$ cat src/rtl/rename_checkpoint_unit.sv
// Single-issue register rename stage with speculative and committed alias tables
// sharing one circular free list; flush rebuilds the speculative map in a single cycle.
module rename_checkpoint_unit #(
  parameter int NUM_PHYS_REGS = 64,
  parameter int NUM_ARCH_REGS = 32,
  parameter int PHYS_W        = 6,
  parameter int ARCH_W        = 5
) (
  input  logic              clk,
  input  logic              reset_n,
  input  logic              rename_valid,
  output logic              rename_ready,
  input  logic [ARCH_W-1:0] rs1,
  input  logic [ARCH_W-1:0] rs2,
  input  logic [ARCH_W-1:0] rd,
  input  logic              rd_write,
  output logic [PHYS_W-1:0] phys_rs1,
  output logic [PHYS_W-1:0] phys_rs2,
  output logic [PHYS_W-1:0] phys_rd,
  output logic [PHYS_W-1:0] prev_phys_rd,
  input  logic              retire_valid,
  input  logic              retire_rd_write,
  input  logic [ARCH_W-1:0] retire_arch_rd,
  input  logic [PHYS_W-1:0] retire_phys_rd,
  input  logic [PHYS_W-1:0] retire_prev_phys_rd,
  input  logic              flush,
  output logic [PHYS_W:0]   free_count,
  output logic              overflow_err
);

  localparam int FL_DEPTH = NUM_PHYS_REGS - NUM_ARCH_REGS;
  localparam int PTR_W    = (FL_DEPTH > 1) ? $clog2(FL_DEPTH) : 1;
  localparam logic [PTR_W-1:0] PTR_LAST = PTR_W'(FL_DEPTH - 1);
  localparam logic [PHYS_W:0]  FL_FULL  = (PHYS_W + 1)'(FL_DEPTH);

  logic [PHYS_W-1:0] spec_rat   [NUM_ARCH_REGS];
  logic [PHYS_W-1:0] commit_rat [NUM_ARCH_REGS];
  logic [PHYS_W-1:0] fifo       [FL_DEPTH];
  logic [PTR_W-1:0]  head;
  logic [PTR_W-1:0]  commit_head;
  logic [PTR_W-1:0]  tail;
  logic [PTR_W-1:0]  commit_head_next;

  logic alloc;
  logic fire;
  logic retire_upd;
  logic commit_wr;
  logic push;

  // Pointers wrap explicitly so the free list depth need not be a power of two.
  function automatic logic [PTR_W-1:0] ptr_inc(input logic [PTR_W-1:0] p);
    return (p == PTR_LAST) ? '0 : p + 1'b1;
  endfunction

  always_comb begin
    alloc            = rd_write && (rd != '0);
    rename_ready     = !flush && (!alloc || (free_count != '0));
    fire             = rename_valid && rename_ready && alloc;
    retire_upd       = retire_valid && retire_rd_write;
    commit_wr        = retire_upd && (retire_arch_rd != '0);
    push             = retire_upd && (free_count != FL_FULL);
    commit_head_next = push ? ptr_inc(commit_head) : commit_head;
    phys_rs1         = (rs1 == '0) ? '0 : spec_rat[rs1];
    phys_rs2         = (rs2 == '0) ? '0 : spec_rat[rs2];
    phys_rd          = alloc ? fifo[head] : '0;
    prev_phys_rd     = alloc ? spec_rat[rd] : '0;
  end

  always_ff @(posedge clk or negedge reset_n) begin
    if (!reset_n) begin
      for (int i = 0; i < NUM_ARCH_REGS; i++) begin
        spec_rat[i]   <= PHYS_W'(i);
        commit_rat[i] <= PHYS_W'(i);
      end
      for (int j = 0; j < FL_DEPTH; j++) begin
        fifo[j] <= PHYS_W'(NUM_ARCH_REGS + j);
      end
      head         <= '0;
      commit_head  <= '0;
      tail         <= '0;
      free_count   <= FL_FULL;
      overflow_err <= 1'b0;
    end else begin
      if (commit_wr) begin
        commit_rat[retire_arch_rd] <= retire_phys_rd;
      end
      if (push) begin
        fifo[tail] <= retire_prev_phys_rd;
        tail       <= ptr_inc(tail);
      end
      if (retire_upd && !push) begin
        overflow_err <= 1'b1;
      end
      commit_head <= commit_head_next;

      // Flush sees this cycle's retire: both the committed map and commit_head are forwarded.
      if (flush) begin
        for (int i = 0; i < NUM_ARCH_REGS; i++) begin
          spec_rat[i] <= (commit_wr && (retire_arch_rd == ARCH_W'(i))) ? retire_phys_rd
                                                                       : commit_rat[i];
        end
        head       <= commit_head_next;
        free_count <= FL_FULL;
      end else begin
        if (fire) begin
          spec_rat[rd] <= fifo[head];
          head         <= ptr_inc(head);
        end
        case ({fire, push})
          2'b10:   free_count <= free_count - 1'b1;
          2'b01:   free_count <= free_count + 1'b1;
          default: free_count <= free_count;
        endcase
      end
    end
  end

endmodule

$ cat config.mk
export PLATFORM = ihp-sg13g2
export DESIGN_NAME = rename_checkpoint_unit
export DESIGN_NICKNAME = d
export VERILOG_FILES = /design/src/rtl/rename_checkpoint_unit.sv
export SDC_FILE = /design/constraint.sdc
export NUM_CORES = 1
export LEC_CHECK = 0
export BUFFER_PORTS_ARGS = -buffer_cell sg13g2_buf_2
export CAP_MARGIN = 5
export CORE_ASPECT_RATIO = 0.5
export CORE_MARGIN = 20
export CORE_UTILIZATION = 55
export DETAILED_ROUTE_END_ITERATION = 10
export GPL_TIMING_DRIVEN = 0
export PLACE_DENSITY = 0.74
export SYNTH_ARGS = -nofsm -noshare
export SYNTH_HDL_FRONTEND = slang
export SYNTH_SLANG_ARGS = --single-unit
$ cat constraint.sdc
create_clock -name clk -period 5.15 [get_ports clk]
set_clock_uncertainty 0.15 [all_clocks]
set_input_delay 1.03 -clock clk [delete_from_list [all_inputs] [get_ports clk]]
set_output_delay 1.03 -clock clk [all_outputs]
set_load 0.05 [all_outputs]
Word level (Yosys, flattened, before mapping)
Cells that the tools add are included.

storage, ports and cells
  bits in registers = 599
  input port bits = 39
  output and inout bits = 33
  word-level logic and storage cells = 280

operators by class
  add/sub/neg operators = 5
  magnitude comparators = 9
  equal/unequal tests = 37
  muxes and demuxes = 67
  bitwise gates (word level) = 6
  reductions and logical operators = 55

operators with widths
  cell                                                        number
  bitwise mux 192 bit                                         3
  two-way mux 192 bit                                         2
  two-way mux 6 bit                                           47
  binary-select mux 6 bit (select 5 bit)                      4
  == test 5 bit, second input constant                        19
  demux 6 bit (select 5 bit)                                  3
  logical AND 1 bit                                           43
  == test 5 x 4 -> 1 bit, second input constant               8
  >= comparator 6 bit, second input constant                  6
  inverter 5 -> 6 bit                                         6
  two-way mux 5 bit                                           6
  == test 5 x 3 -> 1 bit, second input constant               4
  less-than comparator 6 x 1 -> 1 bit, second input constant  3
  adder 5 x 1 -> 5 bit, second input constant                 3
  zero test 5 bit                                             3
  one-hot mux 7 bit (2 select lines)                          1
  == test 5 x 2 -> 1 bit, second input constant               2
  nonzero test 5 bit                                          2
  adder 7 x 1 -> 7 bit, second input constant                 1
  two-way mux 7 bit                                           1
  inequality test 7 x 6 -> 1 bit, second input constant       1
  nonzero test 7 bit                                          1
  subtractor 7 x 1 -> 7 bit, second input constant            1
  == test 5 x 1 -> 1 bit, second input constant               1
  6 further kinds                                             8

Logic depth before layout (Yosys ltp)
Gate-level depths: netlist (run 1).

  word-level depth = 10
  gate-level depth with buffers = 12
  mapped depth without buffers = 6

Least setup slack after synthesis (run 1)
No wires, ideal clock.

  path type = in2out
  from = input rs1[0]
  to = output phys_rs1[2]
  arrival = 2326 ps
  data required time = 3970 ps
  slack = 1644 ps
  stages = 6
  buffers on the path = 2
  path through = buf_4 -> inv_1 -> buf_2 -> mux4_1 -> mux4_1 -> a21oi_1

on the way
  cells in the longest elaborated chain, start to end = 5
  elaborated cells on any way between the ends = 6
  classes of those cells = mux: 4; bitwise: 1; reduce/logical: 1

ends and longest elaborated chain
  element                                               line  source
  start, declared                                       13    input logic [ARCH_W-1:0] rs1,
  inverter 5 -> 6 bit (not written as such)             63    phys_rs1 = (rs1 == '0) ? '0 : spec_rat[rs1];
  binary-select mux 6 bit (select 5 bit)                63
  two-way mux 6 bit (not written as such) (2 in a row)  63
  two-way mux 6 bit (*)                                 63
  end, declared                                         17    output logic [PHYS_W-1:0] phys_rs1,

Mark *: on every way between the ends. The rest lies on a longest branch, timed or not. The select of a mux whose other input is x is not followed.

Final worst setup path (run 1)
  from = input rd[0]
  to = output prev_phys_rd[1]

on the way
  cells in the longest elaborated chain, start to end = 5
  elaborated cells on any way between the ends = 7
  classes of those cells = mux: 4; bitwise: 1; reduce/logical: 2

ends and longest elaborated chain
  element                                               line  source
  start, declared                                       15    input logic [ARCH_W-1:0] rd,
  inverter 5 -> 6 bit (not written as such)             66    prev_phys_rd = alloc ? spec_rat[rd] : '0;
  binary-select mux 6 bit (select 5 bit)                66
  two-way mux 6 bit (not written as such) (2 in a row)  66
  two-way mux 6 bit (*)                                 66
  end, declared                                         20    output logic [PHYS_W-1:0] prev_phys_rd,

Marked as above.

==> metrics.yaml, run 1 <==
run_status:
  failed_checks: "max-fanout violations"
  run_status: "finished, violations left"
yosys:
  syn-cell-area_um2: 58190
  synth_top_area_share_pct: 49.93
  ys_seq_area_share_pct: 49.93
  netlist_top_cells_count: "dfrbpq_1, nand2_1, o21ai_1, mux2_1, nor2_1"
  yosys.area.top_type: "dfrbpq_1"
  synth_cell_types: 40
  synthCells: 3033
  ys_seq_elements: 593
  synth_nets: 3072
  yosys_warnings: 1
  syn_area_per_cell_um2: 19.18
  synth_area_leaders: "dfrbpq_1, mux4_1, mux2_1"
  synth_flop_cell: "dfrbpq_1"
  synth_most_common_cell: "dfrbpq_1"
clocking:
  clk_latency_ps: 330
  hold_buffers: 0
  post-cts-setup-buffer-count: 0
  clock_tree.root_cell: "buf_16"
  ctsLongestPathBuffers: 3
  cts_htree_levels: 4
  cts_resized: 0
  cts_tree: "done"
  path_clk_slew_ps: 20
  clock_sinks: 593
  numCtsBuffers: 92
critical_path:
  critical_path_buf_inv_count: 7
  worstPathMaxFanout: 8
  cp_data_required_time_ps: 3970
  path_delay_family: "buffers and inverters"
  crit_chain: "buf_8 > buf_1 > buf_4 > buf_1 > buf_2 > buf_1 > mux4_1 > a22oi_1 > nand4_1 > and2_1 > buf_2"
  slowest_stage: "buf_1"
  cp_common_cell: "buf_1"
  worst_path_largest_cell_delay_ps: 440
  start_kind: "primary input"
  crit_path_end_kind: "output port"
  worst_ep_arrival_time_ps: 3700
  critPathKind: "primary input to output port"
timing:
  fin_ws_ps: 265.1
  relSlewSlack_pct: 67.65
  max_freq_ghz: 0.2047
  period_share_pct: 94.85
  setup_viol: 0
  hold_viol: 0
  drv_slew: 0
  fin_crit_ps: 4885
  rsz0062_at_grt: "no"
  drv_fanout: 1
  worst_pin_slew_ps: 811.1
  hold_ws_ps: 129.1
hold_path:
  hp-class: "flip-flop to flip-flop"
grt:
  grt_pass1_vias: 26640
  track_usage_pct: 16.02
  grt_max_degree: 17
  antenna_found_initial: 0
  grt_pass1_wl_mm: 237.4
  grt-ovfl-total: 0
power_and_ir_drop:
  peakVddDrop_mv: 4.516
  p_per_area_nw_per_um2: 240.0
  p_leak_nw: 2918
drt:
  viasPerCell: 7.919
  vias: 27640
  drt-initial-drc-count: 2734
  drc: 0
  firstDrtPassIters: 6
  post_drt_wl_per_cell_um: 49.32
  ant_nets: 0
  routed_wl_mm: 172.1
cells_and_area:
  drive_gt1_share_pct: 11.32
  syn_to_final_growth_pct: 12.23
  antenna_cells: 0
  nets: 3524
  fin_cells: 3490
floorplanning:
  ios: 72
  taps: 0
  die_w_um: 500.0
  coreArea_um2: 104200
  num_rows: 60
  dieArea_um2: 135000
  die_y_um: 270.0
  start_util_pct: 55.85
placed_design:
  routabilityCongestion: 0.6420
  io_buffers: 36
  dpl.hpwl_mm: 134.5
  dp_cells: 3391
  dp_slack_ps: 406.4
run:
  max_cap_violations: 0
## registers in the layout, indices dropped and copies added, names as in the netlist
signal / count
commit_rat: 186
fifo: 192
overflow_err: 1
free_count: 7
commit_head: 5
spec_rat: 192
head: 5
tail: 5
## tightest hold or removal path: stages (launching register included)
cell	delay [ps]
dfrbpq_1	170
nand2_1	30
o21ai_1	40
## per-stage QoR
step                      setup TNS (ps)  power (mW)  area, um2  util [%]
after global placement          -1916010       11.12      58510     56.16
after detailed placement               0       11.33      60850     58.41
after global routing                   0       15.94      65300     62.68
after floorplan                        0       9.677      58190         -
final                                  0       15.67      65300     62.68
after CTS                              0       15.49      65300     62.68
## path summary, 6_finish.rpt
kind | from | to | slack [ps] | depth (start not counted)
min in group asynchronous | reset_n | spec_rat[95] | 1310 | 3
max in group asynchronous | reset_n | fifo[126] | 2750 | 6
worst min register to register | fifo[52] | fifo[52] | 130 | 2
worst max register to register | head[3] | spec_rat[96] | 1830 | 15
worst max-delay path | rd[0] | prev_phys_rd[1] | 270 | 11
worst min-delay path | fifo[52] | fifo[52] | 130 | 2
## cell type report
type / count / area (um2)
clock buffer: 98 / 4445
inverter: 171 / 936.2
sequential: 593 / 29050
timing repair buffer: 358 / 2664
buffer: 341 / 3663
multi-input combinational: 1928 / 24540
clock inverter: 1 / 5.443
fill: 4857 / 38880
## logic make-up after synthesis
group / Yosys count / synth area share [%]
buf+inv: 512 / 7.905
simple gates: 993 / 14.24
xor+xnor: 23 / 0.5738
compound gates: 505 / 9.132
flops: 593 / 49.93
mux: 407 / 18.22
## layout by cell type, fill, tap and decap left out, types with 7 or more instances in the layout
cell,n
nor2_1,191
buf_4,80
nor3_1,60
nand2b_1,47
buf_2,146
and2_1,45
nand3_1,28
mux2_1,246
a21oi_1,30
nor2b_1,104
a221oi_1,84
nor4_1,26
or2_1,13
buf_16,101
a22oi_1,128
buf_1,452
inv_1,169
dfrbpq_1,593
nand4_1,23
mux4_1,161
buf_8,18
nand2_1,397
xnor2_1,21
a21o_1,7
o21ai_1,252
nor2_2,23
## power by group
group | total, mW | internal [mW] | switching [mW]
registers | 7.75 | 7.38 | 0.369
clock network | 4.21 | 2.76 | 1.45
logic | 3.71 | 1.34 | 2.36
## metal layers
layer	track usage, %	vias to the layer above	wire length (um)
Metal1	-	12140	-
Metal2	34.27	13250	70380
Metal3	26.11	2003	76910
Metal4	3.213	247	19460
Metal5	1.445	-	5364
Power figures use the tool's default switching activity.
==> inputs of run 2 (changes only) <==
- CELL_PAD_IN_SITES_DETAIL_PLACEMENT: unset -> 2
- CELL_PAD_IN_SITES_GLOBAL_PLACEMENT: unset -> 2
- CORE_UTILIZATION: 55 -> 40
- PLACE_DENSITY: 0.74 -> unset
- PLACE_DENSITY_LB_ADDON: unset -> 0.1
- clock period: 5.15 -> 4.1 ns (I/O delays scaled with it)
==> metrics.yaml, run 2 (synthesis gave the netlist of run 1 again) <==
drt:
  drc: 0
  wl_metal3_mm: 102.0
  ant_nets: 0
  vias: 26670
  post_drt_wl_per_cell_um: 60.31
  drt-initial-drc-count: 1921
  wl_metal2_mm: 98.40
  routed_wl_mm: 210.8
  viasPerCell: 7.632
  dr_wl_metal4_mm: 7.892
  firstDrtPassIters: 5
timing:
  max_freq_ghz: 0.2472
  drv_fanout: 1
  fin_tns_setup_ps: 0
  period_share_pct: 98.67
  relSlewSlack_pct: 67.50
  drv_slew: 0
  hold_viol: 0
  setup_viol: 0
  worst_pin_slew_ps: 814.9
  fin_crit_ps: 4045
clocking:
  numCtsBuffers: 92
  cts_tree: "done"
  cts_htree_levels: 4
  hold_buffers: 0
  clk_latency_ps: 360
  clock_sinks: 593
  clock_tree.root_cell: "buf_16"
  ctsLongestPathBuffers: 3
  path_clk_slew_ps: 20
critical_path:
  crit_chain: "buf_4 > buf_1 > buf_2 > buf_1 > mux4_1 > mux2_1 > o21ai_1 > nand2_1 > o21ai_1 > buf_2"
  crit_path_end_kind: "output port"
  cp_data_required_time_ps: 3130
  start_kind: "primary input"
  r2r_setup_slack_ps: 940
  worstPathMaxFanout: 8
  r2r-start: "head[3]"
  worst_ep_arrival_time_ps: 3080
  slowest_stage: "buf_1"
  critPathKind: "primary input to output port"
  worst_path_largest_cell_delay_ps: 420
  reg2regPathDepth: 15
  rr_endpoint: "spec_rat[120]"
run_status:
  run_status: "finished, violations left"
  failed_checks: "max-fanout violations"
placed_design:
  io_buffers: 36
  dp_cells: 3393
  dpl.hpwl_mm: 168.7
  routabilityCongestion: 0.5710
grt:
  grt_max_degree: 17
  track_usage_pct: 14.78
  grt_pass1_vias: 27930
  grt_pass1_wl_mm: 283.2
  grt-ovfl-total: 0
  antenna_found_initial: 2
floorplanning:
  die_y_um: 309.7
  num_rows: 70
  taps: 0
  dieArea_um2: 179400
  ios: 72
  start_util_pct: 40.80
  coreArea_um2: 142600
  die_w_um: 579.4
run:
  max_cap_violations: 0
cells_and_area:
  multiInputGateArea_um2: 24600
  seq_area_um2: 29050
  fillers: 8665
  layout_commonest_cell: "dfrbpq_1"
  fin_cells: 3495
  syn_to_final_growth_pct: 12.56
  final_cell_mix: "dfrbpq_1, buf_1, nand2_1"
  reg.largest.list: "fifo x192, spec_rat x192, commit_rat x186"
  drive_gt1_share_pct: 12.36
  final_core_util_pct: 45.92
  antenna_cells: 0
  nets: 3529
power_and_ir_drop:
  p_per_area_nw_per_um2: 311.2
  peakVddDrop_mv: 11.82
  power.total_mw: 20.38
  p_leak_nw: 5189
hold_path:
  worstHoldPathCells: 2
  min_to: "fifo[52]"
  worstHoldStart: "fifo[52]"
  hp-class: "flip-flop to flip-flop"
-- run 2: worst max-delay path: cells and delay by family --
| kind | cells | cell delay (ps) |
|---|---|---|
| buffers and inverters | 5 | 1380 |
| multiplexers | 2 | 480 |
| AO/OA/AOI/OAI | 2 | 280 |
| AND/OR/NAND/NOR | 1 | 90 |
-- run 2: layer usage --
metal / up-vias / part of all wire (%) / GRT usage [%]
Metal2: 13600 / 47 / 32.13
Metal1: 12160 / - / -
Metal5: - / 1.2 / 0.5280
Metal4: 84 / 3.7 / 0.8401
Metal3: 828 / 48 / 26.10
-- run 2: worst max path at each step --
stage                  from         endpoint  slack (ps)  depth (start not counted)
floorplan            rs1[0]      phys_rs1[2]        1010                          6
global placement    reset_n   commit_rat[52]       -5120                          1
detailed placement    rd[0]  prev_phys_rd[2]        -510                         11
CTS                 head[3]       phys_rd[0]          10                         15
global route        head[3]       phys_rd[0]          -4                         15
finish               rs1[0]      phys_rs1[3]          50                         10
-- run 2: through the flow --
stage / hold slack, ps / setup WS [ps] / area, um2
floorplan: 110.4 / 1014 / 58190
global placement: 120.6 / -5122 / 58510
detailed placement: 124.2 / -508.6 / 60860
CTS: 131.7 / 9.684 / 65390
global route: 148.0 / -4.271 / 65490
finish: 128.9 / 54.60 / 65490
-- run 2: area by class of cell --
cell class / instances / area share (%)
inverter: 171 / 1.432
multi-input combinational: 1928 / 37.55
buffer: 341 / 5.615
sequential: 593 / 44.36
clock buffer: 98 / 6.787
timing repair buffer: 363 / 4.247
clock inverter: 1 / 0.008311
-- run 2: power by group --
part	switching (mW)	internal [mW]
sequential	0.482	9.27
clock	1.89	3.47
combinational	3.50	1.76
total	5.87	14.5
-- run 2: timing repair --
item	4_1_cts	5_1_grt
gates resized for setup	24	20
setup buffers	0	3
pin swaps	0	3
setup endpoints to repair	14	8
==> inputs of run 3 (changes only) <==
- CORE_UTILIZATION: 40 -> 45
- GPL_TIMING_DRIVEN: 0 -> unset
- clock period: 4.1 -> 4.6 ns (I/O delays scaled with it)
==> metrics.yaml, run 3 (synthesis gave the netlist of run 1 again) <==
cells_and_area:
  fillers: 7493
  seq_area_um2: 29050
  drive_gt1_share_pct: 6.904
  layout_commonest_cell: "dfrbpq_1"
  multiInputGateArea_um2: 24540
  antenna_cells: 0
  reg.largest.list: "fifo x192, spec_rat x192, commit_rat x186"
  nets: 3293
  final_cell_mix: "dfrbpq_1, nand2_1, buf_1"
  syn_to_final_growth_pct: 7.440
floorplanning:
  ios: 72
  die_w_um: 548.5
  num_rows: 66
  taps: 0
  dieArea_um2: 161400
  coreArea_um2: 126800
  start_util_pct: 45.88
  die_y_um: 294.3
critical_path:
  crit_path_end_kind: "output port"
  slowest_stage: "nand4_1"
  crit_chain: "buf_1 > nor2b_1 > buf_1 > nand3_1 > nand4_1 > nand4_1 > inv_2 > nor2_1 > buf_2"
  worst_ep_arrival_time_ps: 2780
  worstPathMaxFanout: 8
  worst_path_largest_cell_delay_ps: 490
  start_kind: "flip-flop"
  critPathKind: "flip-flop to output port"
  r2r_setup_slack_ps: 1250
  cp_data_required_time_ps: 3530
timing:
  fin_tns_setup_ps: 0
  max_freq_ghz: 0.2596
  relSlewSlack_pct: 57.45
  setup_viol: 0
  rsz0062_at_grt: "no"
  worst_pin_slew_ps: 1067
  period_share_pct: 83.73
  fin_crit_ps: 3852
  drv_slew: 0
  drv_fanout: 1
  fin_ws_ps: 748.5
  hold_viol: 0
grt:
  grt_pass1_vias: 26320
  track_usage_pct: 12.70
  grt-ovfl-total: 0
  grt_pass1_wl_mm: 229.8
  antenna_found_initial: 0
  grt_max_degree: 17
drt:
  post_drt_wl_per_cell_um: 49.31
  drc: 0
  vias: 24310
  viasPerCell: 7.458
  drt-initial-drc-count: 1389
  routed_wl_mm: 160.7
  ant_nets: 0
  firstDrtPassIters: 5
placed_design:
  routabilityCongestion: 0.5487
  dp_slack_ps: 800.7
  dpl.hpwl_mm: 125.8
  io_buffers: 71
clocking:
  path_clk_slew_ps: 20
  cts_tree: "done"
  clk_latency_ps: 350
  cts_htree_levels: 4
  ctsLongestPathBuffers: 3
  cts_resized: 0
  post-cts-setup-buffer-count: 0
  clock_tree.root_cell: "buf_16"
  clock_sinks: 593
  numCtsBuffers: 92
  hold_buffers: 0
power_and_ir_drop:
  p_per_area_nw_per_um2: 269.7
  p_leak_nw: 4358
  peakVddDrop_mv: 6.834
run_status:
  failed_checks: "max-fanout violations"
  run_status: "finished, violations left"
run:
  max_cap_violations: 0
hold_path:
  hp-class: "flip-flop to flip-flop"
-- run 3: cell count changes in the layout (fill, tap and decap cells not counted), moves of 5 or more --
cell	change
buf_2	-94
buf_4	-84
buf_1	-36
buf_8	-19
nor4_1	+5
nor4_2	-5
-- run 3: path summary, 6_finish.rpt --
path,start,to,depth (start not counted)
min in group asynchronous,reset_n,fifo[33],2
worst max-delay path,head[0],phys_rd[3],9
worst min register to register,fifo[152],fifo[152],2
worst min-delay path,fifo[152],fifo[152],2
worst max register to register,head[1],spec_rat[89],12
max in group asynchronous,reset_n,spec_rat[85],6
-- run 3: final cells by class --
type	instances	area share (%)
Sequential cell	593	46.47
Timing Repair Buffer	468	5.665
Multi-Input combinational cell	1928	39.25
Inverter	171	1.498
Clock buffer	98	7.111
Clock inverter	1	0.008707
-- run 3: per-layer routing --
metal | routed length [um] | part of all wire, % | up-vias | global-route usage (%)
Metal4 | 3925 | 2.4 | 11 | 0.1959
Metal3 | 77870 | 48 | 492 | 22.13
Metal1 | - | - | 11670 | -
Metal5 | 206 | 0.13 | - | 0.05386
Metal2 | 78700 | 49 | 12140 | 29.13
-- run 3: through the flow --
stage          hold WS (ps)  power [mW]  instance area [um2]  std cells  utilization [%]
5_1_grt               142.3       17.40                62520       3259            49.30
3_5_place_dp          126.0       12.12                58060       3160            45.79
3_3_place_gp          120.8       12.05                58060       3160            45.79
4_1_cts               132.8       16.85                62520       3259            49.30
2_1_floorplan         110.4       10.83                58190       3033                -
6_report              130.1       16.86                62520       3259            49.30
-- run 3: power breakdown --
group | total (mW) | internal [mW] | switching (mW)
sequential | 8.73 | 8.26 | 0.470
combinational | 3.38 | 1.20 | 2.18
clock | 4.74 | 3.09 | 1.65
total | 16.9 | 12.6 | 4.30
-- run 3: critical path, delay by kind of cell, from the launching register on --
kind                   cells  cell delay [ps]
AND/OR/NAND/NOR            5             1190
buffers and inverters      4              940
flip-flops                 1              310
